### src/rtl/rgb2gray_pipe_if.sv
// Pixel-stream bundle for the RGB-to-grayscale stage.
// master: camera side / testbench, drives pixel input and mode request,
//         observes gray result, frame markers and frame pixel count.
// slave : rgb2gray_pipe, consumes pixels and produces the results.
interface rgb2gray_pipe_if #(
    parameter int unsigned R_BITS     = 5,
    parameter int unsigned G_BITS     = 6,
    parameter int unsigned B_BITS     = 5,
    parameter int unsigned OUT_BITS   = 8,
    parameter int unsigned COUNT_BITS = 17
);
    localparam int unsigned PIX_BITS = R_BITS + G_BITS + B_BITS;

    logic [PIX_BITS-1:0]   pixel_data_in;
    logic                  pixel_valid;
    logic                  frame_done;
    logic [1:0]            mode_in;
    logic [OUT_BITS-1:0]   gray;
    logic                  pixel_valid_out;
    logic                  frame_done_out;
    logic [1:0]            mode_active;
    logic [COUNT_BITS-1:0] frame_pixels;
    logic                  frame_pixels_valid;

    modport master (
        output pixel_data_in, pixel_valid, frame_done, mode_in,
        input  gray, pixel_valid_out, frame_done_out, mode_active,
               frame_pixels, frame_pixels_valid
    );

    modport slave (
        input  pixel_data_in, pixel_valid, frame_done, mode_in,
        output gray, pixel_valid_out, frame_done_out, mode_active,
               frame_pixels, frame_pixels_valid
    );
endinterface

### src/rtl/rgb2gray_pipe.sv
// Three-stage pipelined RGB-to-grayscale converter with frame-boundary mode
// switching and per-frame accepted-pixel counting.
// Ports:
//   clk_in  : clock, all logic on rising edge
//   rst_in  : synchronous active-high reset
//   bus     : rgb2gray_pipe_if.slave
//             in : pixel_data_in {R,G,B}, pixel_valid, frame_done, mode_in
//             out: gray, pixel_valid_out, frame_done_out (3-cycle aligned),
//                  mode_active, frame_pixels, frame_pixels_valid
module rgb2gray_pipe #(
    parameter int unsigned R_BITS     = 5,
    parameter int unsigned G_BITS     = 6,
    parameter int unsigned B_BITS     = 5,
    parameter int unsigned OUT_BITS   = 8,
    parameter int unsigned COUNT_BITS = 17
) (
    input  logic           clk_in,
    input  logic           rst_in,
    rgb2gray_pipe_if.slave bus
);
    localparam int unsigned PIX_BITS  = R_BITS + G_BITS + B_BITS;
    localparam int unsigned PROD_BITS = OUT_BITS + 8;
    localparam int unsigned SUM_BITS  = OUT_BITS + 10;
    localparam int unsigned Q_BITS    = SUM_BITS - 8;

    localparam logic [1:0] MODE_LUMA  = 2'd0;
    localparam logic [1:0] MODE_AVG   = 2'd1;
    localparam logic [1:0] MODE_GREEN = 2'd2;

    localparam logic [7:0] W_LUMA_R = 8'd77;
    localparam logic [7:0] W_LUMA_G = 8'd150;
    localparam logic [7:0] W_LUMA_B = 8'd29;
    localparam logic [7:0] W_AVG_R  = 8'd85;
    localparam logic [7:0] W_AVG_G  = 8'd86;
    localparam logic [7:0] W_AVG_B  = 8'd85;

    localparam logic [OUT_BITS-1:0]   GRAY_MAX  = '1;
    localparam logic [COUNT_BITS-1:0] COUNT_MAX = '1;

    typedef enum logic {RUN, SWITCH} state_t;

    state_t state;
    state_t state_next;
    logic   frame_rise_c;
    logic   accept_c;

    logic [R_BITS-1:0]   r_field_c;
    logic [G_BITS-1:0]   g_field_c;
    logic [B_BITS-1:0]   b_field_c;
    logic [OUT_BITS-1:0] r_exp_c;
    logic [OUT_BITS-1:0] g_exp_c;
    logic [OUT_BITS-1:0] b_exp_c;

    logic                s1_valid;
    logic [1:0]          s1_mode;
    logic [OUT_BITS-1:0] s1_r;
    logic [OUT_BITS-1:0] s1_g;
    logic [OUT_BITS-1:0] s1_b;
    logic [OUT_BITS-1:0] s1_raw;

    logic [7:0]          w_r_c;
    logic [7:0]          w_g_c;
    logic [7:0]          w_b_c;

    logic                 s2_valid;
    logic [1:0]           s2_mode;
    logic [PROD_BITS-1:0] s2_pr;
    logic [PROD_BITS-1:0] s2_pg;
    logic [PROD_BITS-1:0] s2_pb;
    logic [OUT_BITS-1:0]  s2_g;
    logic [OUT_BITS-1:0]  s2_raw;

    logic [SUM_BITS-1:0]  sum_c;
    logic [Q_BITS-1:0]    q_c;
    logic [OUT_BITS-1:0]  mix_c;
    logic [OUT_BITS-1:0]  result_c;

    logic [1:0]            fd_sr;
    logic [COUNT_BITS-1:0] pix_count;

    assign accept_c  = bus.pixel_valid && !bus.frame_done;
    assign r_field_c = bus.pixel_data_in[PIX_BITS-1 -: R_BITS];
    assign g_field_c = bus.pixel_data_in[B_BITS +: G_BITS];
    assign b_field_c = bus.pixel_data_in[B_BITS-1:0];

    // Channel expansion: field followed by its own MSBs to fill OUT_BITS
    if (R_BITS == OUT_BITS) begin : g_r_full
        assign r_exp_c = r_field_c;
    end else begin : g_r_rep
        assign r_exp_c = {r_field_c, r_field_c[R_BITS-1 -: OUT_BITS-R_BITS]};
    end
    if (G_BITS == OUT_BITS) begin : g_g_full
        assign g_exp_c = g_field_c;
    end else begin : g_g_rep
        assign g_exp_c = {g_field_c, g_field_c[G_BITS-1 -: OUT_BITS-G_BITS]};
    end
    if (B_BITS == OUT_BITS) begin : g_b_full
        assign b_exp_c = b_field_c;
    end else begin : g_b_rep
        assign b_exp_c = {b_field_c, b_field_c[B_BITS-1 -: OUT_BITS-B_BITS]};
    end

    // Mode FSM state register; SWITCH means frame_done was high last cycle
    always_ff @(posedge clk_in) begin
        if (rst_in) begin
            state <= RUN;
        end else begin
            state <= state_next;
        end
    end

    // Mode FSM next state; the RUN->SWITCH transition is the frame boundary
    always_comb begin
        state_next   = state;
        frame_rise_c = 1'b0;
        case (state)
            RUN: begin
                if (bus.frame_done) begin
                    state_next   = SWITCH;
                    frame_rise_c = 1'b1;
                end
            end
            SWITCH: begin
                if (!bus.frame_done) begin
                    state_next = RUN;
                end
            end
            default: state_next = RUN;
        endcase
    end

    // Active mode: reloaded only at reset or a frame boundary
    always_ff @(posedge clk_in) begin
        if (rst_in || frame_rise_c) begin
            bus.mode_active <= bus.mode_in;
        end
    end

    // Stage 1: expanded channels, raw bits, and the mode this pixel uses
    always_ff @(posedge clk_in) begin
        if (rst_in) begin
            s1_valid <= 1'b0;
            s1_mode  <= '0;
            s1_r     <= '0;
            s1_g     <= '0;
            s1_b     <= '0;
            s1_raw   <= '0;
        end else begin
            s1_valid <= accept_c;
            if (accept_c) begin
                s1_mode <= bus.mode_active;
                s1_r    <= r_exp_c;
                s1_g    <= g_exp_c;
                s1_b    <= b_exp_c;
                s1_raw  <= bus.pixel_data_in[OUT_BITS-1:0];
            end
        end
    end

    // Weight set per stage-1 mode; both sets sum to 256
    always_comb begin
        w_r_c = W_LUMA_R;
        w_g_c = W_LUMA_G;
        w_b_c = W_LUMA_B;
        if (s1_mode == MODE_AVG) begin
            w_r_c = W_AVG_R;
            w_g_c = W_AVG_G;
            w_b_c = W_AVG_B;
        end
    end

    // Stage 2: per-channel products
    always_ff @(posedge clk_in) begin
        if (rst_in) begin
            s2_valid <= 1'b0;
            s2_mode  <= '0;
            s2_pr    <= '0;
            s2_pg    <= '0;
            s2_pb    <= '0;
            s2_g     <= '0;
            s2_raw   <= '0;
        end else begin
            s2_valid <= s1_valid;
            if (s1_valid) begin
                s2_mode <= s1_mode;
                s2_pr   <= PROD_BITS'(s1_r) * PROD_BITS'(w_r_c);
                s2_pg   <= PROD_BITS'(s1_g) * PROD_BITS'(w_g_c);
                s2_pb   <= PROD_BITS'(s1_b) * PROD_BITS'(w_b_c);
                s2_g    <= s1_g;
                s2_raw  <= s1_raw;
            end
        end
    end

    // Stage 3 datapath: round-half-up divide by 256 with clamp, mode select
    always_comb begin
        sum_c = SUM_BITS'(s2_pr) + SUM_BITS'(s2_pg) + SUM_BITS'(s2_pb)
              + SUM_BITS'(128);
        q_c   = Q_BITS'(sum_c >> 8);
        mix_c = (q_c > Q_BITS'(GRAY_MAX)) ? GRAY_MAX : q_c[OUT_BITS-1:0];
        case (s2_mode)
            MODE_LUMA, MODE_AVG: result_c = mix_c;
            MODE_GREEN:          result_c = s2_g;
            default:             result_c = s2_raw;
        endcase
    end

    // Stage 3 register; gray holds between valid results
    always_ff @(posedge clk_in) begin
        if (rst_in) begin
            bus.gray            <= '0;
            bus.pixel_valid_out <= 1'b0;
        end else begin
            bus.pixel_valid_out <= s2_valid;
            if (s2_valid) begin
                bus.gray <= result_c;
            end
        end
    end

    // frame_done delay line, ungated, matched to the pixel latency
    always_ff @(posedge clk_in) begin
        if (rst_in) begin
            fd_sr              <= '0;
            bus.frame_done_out <= 1'b0;
        end else begin
            fd_sr              <= {fd_sr[0], bus.frame_done};
            bus.frame_done_out <= fd_sr[1];
        end
    end

    // Saturating accepted-pixel counter, snapshotted at each frame boundary
    always_ff @(posedge clk_in) begin
        if (rst_in) begin
            pix_count              <= '0;
            bus.frame_pixels       <= '0;
            bus.frame_pixels_valid <= 1'b0;
        end else begin
            bus.frame_pixels_valid <= frame_rise_c;
            if (frame_rise_c) begin
                bus.frame_pixels <= pix_count;
                pix_count        <= '0;
            end else if (accept_c && (pix_count != COUNT_MAX)) begin
                pix_count <= pix_count + COUNT_BITS'(1);
            end
        end
    end
endmodule

### src/flat_wrapper.sv
// flat-port wrapper written by rule: the top's interface ports become plain ports
module rgb2gray_pipe_flat 
#(
    parameter int unsigned R_BITS     = 5,
    parameter int unsigned G_BITS     = 6,
    parameter int unsigned B_BITS     = 5,
    parameter int unsigned OUT_BITS   = 8,
    parameter int unsigned COUNT_BITS = 17
)
  (clk_in, rst_in, bus_pixel_data_in, bus_pixel_valid, bus_frame_done, bus_mode_in, bus_gray, bus_pixel_valid_out, bus_frame_done_out, bus_mode_active, bus_frame_pixels, bus_frame_pixels_valid);
  rgb2gray_pipe_if #(.R_BITS(R_BITS), .G_BITS(G_BITS), .B_BITS(B_BITS), .OUT_BITS(OUT_BITS), .COUNT_BITS(COUNT_BITS)) bus_i ();
  input  logic clk_in;
  input  logic rst_in;
  input wire logic [$bits(bus_i.pixel_data_in)-1:0] bus_pixel_data_in;
  input wire logic [$bits(bus_i.pixel_valid)-1:0] bus_pixel_valid;
  input wire logic [$bits(bus_i.frame_done)-1:0] bus_frame_done;
  input wire logic [$bits(bus_i.mode_in)-1:0] bus_mode_in;
  output wire logic [$bits(bus_i.gray)-1:0] bus_gray;
  output wire logic [$bits(bus_i.pixel_valid_out)-1:0] bus_pixel_valid_out;
  output wire logic [$bits(bus_i.frame_done_out)-1:0] bus_frame_done_out;
  output wire logic [$bits(bus_i.mode_active)-1:0] bus_mode_active;
  output wire logic [$bits(bus_i.frame_pixels)-1:0] bus_frame_pixels;
  output wire logic [$bits(bus_i.frame_pixels_valid)-1:0] bus_frame_pixels_valid;
  assign bus_i.pixel_data_in = bus_pixel_data_in;
  assign bus_i.pixel_valid = bus_pixel_valid;
  assign bus_i.frame_done = bus_frame_done;
  assign bus_i.mode_in = bus_mode_in;
  assign bus_gray = bus_i.gray;
  assign bus_pixel_valid_out = bus_i.pixel_valid_out;
  assign bus_frame_done_out = bus_i.frame_done_out;
  assign bus_mode_active = bus_i.mode_active;
  assign bus_frame_pixels = bus_i.frame_pixels;
  assign bus_frame_pixels_valid = bus_i.frame_pixels_valid;
  rgb2gray_pipe #(.R_BITS(R_BITS), .G_BITS(G_BITS), .B_BITS(B_BITS), .OUT_BITS(OUT_BITS), .COUNT_BITS(COUNT_BITS)) u_core (.clk_in(clk_in), .rst_in(rst_in), .bus(bus_i));
endmodule
### config.mk
export PLATFORM = ihp-sg13g2
export DESIGN_NAME = rgb2gray_pipe_flat
export DESIGN_NICKNAME = d
export VERILOG_FILES = /design/src/rtl/rgb2gray_pipe_if.sv /design/src/rtl/rgb2gray_pipe.sv /design/src/flat_wrapper.sv
export SDC_FILE = /design/constraint.sdc
export NUM_CORES = 1
export LEC_CHECK = 0
export ABC_AREA = 1
export BUFFER_PORTS_ARGS = -buffer_cell sg13g2_buf_2
export CAP_MARGIN = 20
export CELL_PAD_IN_SITES_DETAIL_PLACEMENT = 1
export CELL_PAD_IN_SITES_GLOBAL_PLACEMENT = 2
export CORE_ASPECT_RATIO = 1.75
export CORE_MARGIN = 25
export CORE_UTILIZATION = 39
export DETAILED_ROUTE_END_ITERATION = 16
export PLACE_DENSITY_LB_ADDON = 0.3
export REMOVE_ABC_BUFFERS = 1
export SLEW_MARGIN = 30
export SYNTH_ARGS = -nofsm -noshare
export SYNTH_HDL_FRONTEND = slang
export SYNTH_SLANG_ARGS = --single-unit
export TNS_END_PERCENT = 1
### constraint.sdc
create_clock -name clk_in -period 3.1 [get_ports clk_in]
set_input_delay 0 -clock clk_in [delete_from_list [all_inputs] [get_ports clk_in]]
set_output_delay 0 -clock clk_in [all_outputs]
set_load 0.005 [all_outputs]
== After elaboration in Yosys (flattened, before gate mapping) ==
Index checks and enable logic that the tools add are counted.

* Mux-type cells: 7
* Order comparisons: 1
* Add/sub/neg operators: 4
* Equality and inequality tests: 4
* Div/mod/pow operators: 0
* Shift-type cells: 0
* Multiply operators: 3
* Reduce and logical (&&, ||, !) cells: 7
* Bitwise operators: 0

{| class="wikitable"
|+ Operator list
! kind !! number
|-
| multiplier 8 x 7 -> 15 bit || 2
|-
| adder 18 x 16 -> 18 bit || 1
|-
| adder 18 x 8 -> 18 bit (second input constant) || 1
|-
| adder 16 x 16 -> 17 bit || 1
|-
| adder 17 x 1 -> 17 bit (second input constant) || 1
|-
| != test 17 bit (second input constant) || 1
|-
| multiplier 8 x 8 -> 16 bit || 1
|-
| two-way mux 8 bit || 2
|-
| one-hot mux 8 bit (2 select lines) || 1
|-
| greater-than comparator 10 x 8 -> 1 bit (second input constant) || 1
|-
| two-way mux 7 bit || 1
|-
| two-way mux 5 bit || 1
|-
| == test 2 x 1 -> 1 bit (second input constant) || 2
|-
| OR reduction 2 bit || 2
|-
| == test 2 bit (second input constant) || 1
|-
| logical AND 1 bit || 2
|-
| zero test 2 bit || 1
|-
| two-way mux 1 bit || 2
|-
| zero test 1 bit || 1
|-
| logical OR 1 bit || 1
|}

* Input bits: 22
* Bits in read-only memories: 0
* Latch bits: 0
* Memories: 0
* Bits in writable memories: 0
* Register bits after elaboration: 152
* Logic and storage cells: 48
* Output and inout bits: 30

== Logic depth before layout (Yosys ltp) ==
Gate-level depths: netlist of run 1.

* Word-level depth: 6
* Depth in mapped cells: 31
* Depth with buffers taken out: 30

== Least setup slack after synthesis of run 1 ==
No wires, ideal clock.

* Path type: reg2reg
* Start point: reg u_core.s1_mode[0]
* End point: reg u_core.s2_pr[11]
* Library setup time: 0.130 ns
* Data required time: 2.970 ns
* Slack: 0.846 ns
* Stages on the path, launching flop included: 20
* Data arrival time: 2.124 ns
* Path buffers: 1
* Period minus slack after synthesis: 2.254 ns
* Cell sequence: dfrbpq_1 -> inv_4 -> nor2_2 -> inv_4 -> buf_8 -> o21ai_1 -> xnor2_1 -> xnor2_1 -> xnor2_1 -> xnor2_1 -> xnor2_1 -> xnor2_1 -> a21oi_2 -> o21ai_1 -> a21o_2 -> nand2b_2 -> nand3_1 -> nand2_1 -> xnor2_1 -> a22oi_1

* Word-level cells in the longest chain between the ends: 3

{| class="wikitable"
|+ RTL lines
! element !! line !! RTL
|-
| from (decl) || rgb2gray_pipe.sv:55 || <nowiki>logic [1:0] s1_mode;</nowiki>
|-
| from (signal assigned) || rgb2gray_pipe.sv:151 || <nowiki>s1_mode <= bus.mode_active;</nowiki>
|-
| == test 2 x 1 -> 1 bit || rgb2gray_pipe.sv:165 || <nowiki>if (s1_mode == MODE_AVG) begin</nowiki>
|-
| two-way mux 5 bit || rgb2gray_pipe.sv:165 ||
|-
| multiplier 8 x 7 -> 15 bit || rgb2gray_pipe.sv:186 || <nowiki>s2_pr <= PROD_BITS'(s1_r) * PROD_BITS'(w_r_c);</nowiki>
|-
| to (signal assigned) || rgb2gray_pipe.sv:186 ||
|-
| to (decl) || rgb2gray_pipe.sv:67 || <nowiki>logic [PROD_BITS-1:0] s2_pr;</nowiki>
|}

Every way passes these cells.
A chain may end at the register's enable or synchronous reset.

== Worst setup path in the final report of run 1 ==
Ends and elaborated chain as after synthesis.

==> results.ini, run 1 <==
[grt]
grt_first_pass_wirelength_um = 59500
grt_pass1_vias = 8850
antenna_found_initial = 0
grt_usage_pct = 7.70
grt_overflow = 0
grt_max_degree = 17

[yosys]
seq_area_frac_synth_pct = 36.2
yosysMostFrequentCell = nand2_1
synth_common_cells = 237 x nand2_1, 140 x inv_1, 126 x xnor2_1
yosysUniqueCellTypes = 33
ys.flop_type = dfrbpq_1
synth-seq-cells = 124
synth_top_cell_by_area = dfrbpq_1
yosys_warnings = 1
ys_top_cells_by_area = dfrbpq_1 36%, xnor2_1 11%, nand2_1 10%, a21oi_1 6.6%, o21ai_1 6.4%
syn_inst = 1312
synth_top_area_share_pct = 36.2
postSynthAreaPerCell_um2 = 12.8
syn-cell-area_um2 = 16800

[route]
post_drt_wl_per_cell_um = 24.3
wl_metal2_um = 24400
metal3_length_um = 12500
routed_wirelength_um = 37900
drc = 0
top_layer_used = Metal5
firstDrtPassIters = 4
vias_per_cell = 5.52
wl_metal4_um = 1060
ant_nets = 0
drt_iter0_drc = 466
vias = 8629

[die]
die-height_um = 325
io_pins = 52
dieArea_um2 = 67100
die_w_um = 207
initial_utilization_pct = 39.6
tap_cells = 0
fp-row-count = 72
coreArea_um2 = 42500

[cts]
h-tree-depth = 5
cts_tree = done
cts_root_buf = buf_8
numCtsBuffers = 49
cts_sinks = 124
clk_latency_ns = 0.38
cts_buffer_depth = 3
clkSlewWorstSetupHoldPaths_ns = 0.03

[critical_path]
path_max_fanout = 7
worstPathRequired_ns = 3.34
cp-end-kind = flop
cp-start-kind = flop
crit_type = reg -> reg
cp.arrival_ns = 3.02

[power]
totalPowerFinal_w = 0.00524
peakVddDrop_mv = 3.75
leakage_nw = 1340
powerDensity_nw_per_um2 = 262

[timing]
period_needed_ns = 2.78
slew-limit-headroom_pct = 88.5
finalSetupTns_ns = 0
tightest_slew_ns = 0.290
hold_violations = 0
post-route-period-util_pct = 89.7
max_freq_mhz = 360
setup_viol = 0
skew_ns = 0.00767
drv_slew = 0
drv_fanout = 1

[final_layout]
fill_cells = 3153
antenna_cells = 0
areaGrowthSynthToFinish_pct = 19.3
seqCellArea_um2 = 6070
layout-drive-gt1-share_pct = 7.61
fin_nets = 1583
multi_input_area_um2 = 9490
fin_util_pct = 47.2

[flow_run]
maxCapViolations = 0

[outcome]
violations = max-fanout violations
status = finished with violations

[placed_design]
dp_hpwl_um = 31600
io_buffers = 51
gp_congestion = 0.492

[min_path]
hold_path_class = in -> reg

## what timing repair did
item                                   CTS  global route
setup buffers                            0             2
resized for setup                        0             1
hold buffers                            22             0
endpoints found under the hold margin   25             0
setup endpoints to repair                0             6
## placed cells by master (no fill, tap or decap), types with 18 or more instances in the layout
master         count
nand2_1          237
inv_1            144
xnor2_1          126
dfrbpq_1         124
tiehi            124
a21oi_1          122
nor2_1           121
o21ai_1          118
buf_1             57
xor2_1            56
buf_2             53
nor2b_1           40
nand3_1           39
buf_8             33
nand2b_1          28
dlygate4sd3_1     22
nor3_1            18
## critical path, cell delays in order (launching register included)
cell and delay (ns):
dfrbpq_1 0.19, inv_4 0.04, nor2_2 0.15, inv_4 0.08
buf_1 0.12, nor2_1 0.12, nor2_1 0.07, xnor2_1 0.12
o21ai_1 0.18, xnor2_1 0.12, a21oi_1 0.13, inv_1 0.08
o21ai_1 0.06, o21ai_1 0.14, nor2b_1 0.25, a21oi_2 0.12
o21ai_1 0.18, a21o_2 0.17, nand2b_2 0.04, nand3_1 0.04
nand2_1 0.06, xnor2_1 0.10, a22oi_1 0.08
## state kept, by name, indices dropped and copies added (netlist names), 2 cells and up
signal / count
u_core.s2_pb: 13
u_core.s2_pg: 14
u_core.s2_g: 4
u_core.s2_raw: 7
u_core.s2_mode: 2
u_core.s1_g: 6
u_core.s1_b: 5
u_core.s2_pr: 15
u_core.bus.mode_active: 2
u_core.fd_sr: 2
u_core.s1_r: 5
u_core.s1_mode: 2
u_core.bus.gray: 8
u_core.bus.frame_pixels: 17
u_core.pix_count: 17
## area by class of cell
class	instances	share of cell area [%]
Clock buffer	49	7.51
Timing Repair Buffer	132	6.26
Sequential cell	124	30.3
Clock inverter	4	0.109
Multi-Input combinational cell	987	47.4
Inverter	143	3.95
Tie cell	124	4.49
## cell families (layout without fill, tap and decap cells)
kind of cell	Yosys count	count (layout)	synth area share, %
other cells	1	124	0.0432
flops	124	124	36.2
compound gates	274	274	15.5
simple gates	530	530	25.1
buf+inv	200	328	7.36
mux	1	1	0.108
xor+xnor	182	182	15.7
## power breakdown
group          total (W)  internal, W  switching, W
sequential       0.00229      0.00224     0.0000452
combinational   0.000786     0.000319      0.000467
clock            0.00217      0.00153      0.000635
## metal layers
layer / vias up / track usage, %
Metal1: 4684 / -
Metal2: 3827 / 23.0
Metal3: 116 / 9.06
Metal4: 2 / 0.180
Metal5: - / 0
## worst paths after layout
kind	from	slack, ns	to	cells past startpoint
setup / recovery	u_core.s1_mode[0]	0.32	u_core.s2_pr[11]	22
hold / removal	bus_pixel_valid	0.03	u_core.pix_count[0]	5
setup reg to reg	u_core.s1_mode[0]	0.32	u_core.s2_pr[11]	22
hold reg to reg	u_core.fd_sr[1]	0.27	u_core.bus.frame_done_out	1
## through the flow
step	hold WS [ns]	setup WS (ns)	instances	area [um^2]
global placement	0.168	0.361	1486	18100
CTS	0.0189	0.293	1561	20000
detailed placement	0.170	0.304	1486	18100
finish	0.0256	0.321	1563	20000
floorplan	0.0527	0.700	1378	17200
global route	0.0452	-0.00844	1563	20000
(Power assumes the default switching activity.)
==> inputs of run 2 (changes only) <==
--- a/config.mk
+++ b/config.mk
@@ -10,7 +10,7 @@
 export CAP_MARGIN = 20
 export CELL_PAD_IN_SITES_DETAIL_PLACEMENT = 1
 export CELL_PAD_IN_SITES_GLOBAL_PLACEMENT = 2
-export CORE_ASPECT_RATIO = 1.75
+export CORE_ASPECT_RATIO = 1.25
 export CORE_MARGIN = 25
 export CORE_UTILIZATION = 39
 export DETAILED_ROUTE_END_ITERATION = 16
==> results.ini, run 2 (same netlist as run 1, synthesis figures left out) <==
[outcome]
status = finished with violations
violations = max-fanout violations

[critical_path]
cp.arrival_ns = 2.99
regToRegSetupSlack_ns = 0.35
worstPathRequired_ns = 3.33
ff2ff_path_depth = 20
path_max_fanout = 8
crit_chain = inv_4, nor2_2, buf_1, buf_1, nand2_1, o21ai_1, xnor2_1, xnor2_1, xnor2_1, xor2_1, a21oi_1, xnor2_1, a21oi_1, o21ai_1, nand2_1, nand3_1, nand2_1, nand3b_1, nand3_1, a21oi_1
cp-end-kind = flop
cp_common_cell = xnor2_1
cpMaxStageDelayCell = buf_1
crit_path_start = u_core.s1_mode[0]
rr_endpoint = u_core.s2_pg[15]
cp-start-kind = flop
crit_type = reg -> reg
reg2reg_from = u_core.s1_mode[0]
max_stage_delay_ns = 0.20

[final_layout]
layout_common_cells = 237 x nand2_1, 144 x inv_1, 126 x xnor2_1, 124 x dfrbpq_1, 124 x tiehi
fin_nets = 1576
areaGrowthSynthToFinish_pct = 19.0
mostFrequentLayoutCell = nand2_1
layout-drive-gt1-share_pct = 7.58
top_regs = u_core.bus.frame_pixels: 17 flops, u_core.pix_count: 17 flops, u_core.s2_pr: 15 flops
stdcell_area_um2 = 20000
antenna_cells = 0
fill_cells = 3084
fin_cells = 1556

[die]
die-height_um = 282
dieArea_um2 = 66400
fp-row-count = 60
io_pins = 52
initial_utilization_pct = 40.1
coreArea_um2 = 41900
tap_cells = 0
die_w_um = 236

[timing]
hold_violations = 0
drv_fanout = 1
setup_viol = 0
post-route-period-util_pct = 88.9
fin_ws_ns = 0.345
max_freq_mhz = 363
finalSetupTns_ns = 0
drv_slew = 0
period_needed_ns = 2.75
slew-limit-headroom_pct = 88.9
rsz0062_at_grt = no
skew_ns = 0.0172
tightest_slew_ns = 0.278

[cts]
clk_latency_ns = 0.37
cts_sinks = 124
numCtsBuffers = 49
h-tree-depth = 5
cts_root_buf = buf_8
cts_tree = done
cts_setup_buffers = 0
clkSlewWorstSetupHoldPaths_ns = 0.02
cts_buffer_depth = 3

[route]
drc = 0
firstDrtPassIters = 4
vias_per_cell = 5.52
wl_metal4_um = 801
vias = 8586
routed_wirelength_um = 36400
drt_iter0_drc = 375
post_drt_wl_per_cell_um = 23.4
wl_metal2_um = 21100
metal3_length_um = 14500
ant_nets = 0

[min_path]
hold_path_depth = 4
hold_path_class = in -> reg
min_from = bus_mode_in[1]
min_to = u_core.bus.mode_active[1]

[power]
peakVddDrop_mv = 3.13
powerDensity_nw_per_um2 = 263
leakage_nw = 1320

[grt]
grt_max_degree = 17
grt_first_pass_wirelength_um = 58100
grt_pass1_vias = 9197
grt_usage_pct = 7.41
antenna_found_initial = 0
grt_overflow = 0

[placed_design]
placed_cells = 1481
pre_cts_ws_ns = 0.316
dp_hpwl_um = 29500
placed_area_um2 = 18100
io_buffers = 51
gp_congestion = 0.497

[flow_run]
maxCapViolations = 0

## run 2: changes by cell type in the layout (fill, tap and decap cells not counted), sizes merged
cell	change
buf	-7
## run 2: worst max path at each step
stage,to,slack (ns),cells past startpoint
after floorplan,u_core.s2_pr[11],0.70,18
after global placement,u_core.bus.gray[5],0.39,26
after detailed placement,u_core.s2_pg[15],0.32,20
after CTS,u_core.s2_pb[9],0.28,22
after global routing,u_core.s2_pg[15],0.004,20
final,u_core.s2_pg[15],0.35,20
## run 2: layer usage
layer	global-route usage [%]	share of wire, %
Metal5	0	0
Metal4	0.226	2.2
Metal3	11.0	40
Metal2	19.3	58
## run 2: what timing repair did
action                                  4_1_cts  5_1_grt
hold buffers                                 22        0
resized for setup                             0        2
endpoints found under the setup margin        0        1
endpoints found under the hold margin        26        0
## run 2: report_power, final
| part | internal (W) | switching (W) | total (W) |
|---|---|---|---|
| combinational | 0.000316 | 0.000468 | 0.000784 |
| clock | 0.00153 | 0.000647 | 0.00218 |
| sequential | 0.00224 | 0.0000410 | 0.00228 |
## run 2: critical path, delay by kind of cell (launching register included)
family | cells | cell delay [ns]
xor+xnor | 5 | 0.83
compound gates | 5 | 0.63
simple gates | 7 | 0.59
buf+inv | 3 | 0.39
flops | 1 | 0.19
## run 2: cell type report
| class | count | area, um^2 | share of cell area (%) |
|---|---|---|---|
| flip-flops and latches | 124 | 6070 | 30.4 |
| repair buffers | 125 | 1200 | 6.00 |
| clock buffers | 49 | 1500 | 7.53 |
| multi-input cells | 987 | 9490 | 47.5 |
| inverters | 143 | 791 | 3.96 |
| tie cells | 124 | 900 | 4.50 |
| clock inverters | 4 | 21.8 | 0.109 |
## run 2: through the flow
stage | total power (W) | hold slack, ns | util (%)
6_report | 0.00525 | 0.176 | 47.7
3_5_place_dp | 0.00307 | 0.175 | 43.1
4_1_cts | 0.00528 | 0.137 | 47.6
3_3_place_gp | 0.00306 | 0.168 | 43.1
5_1_grt | 0.00547 | 0.166 | 47.7
2_1_floorplan | 0.00287 | 0.0527 | -
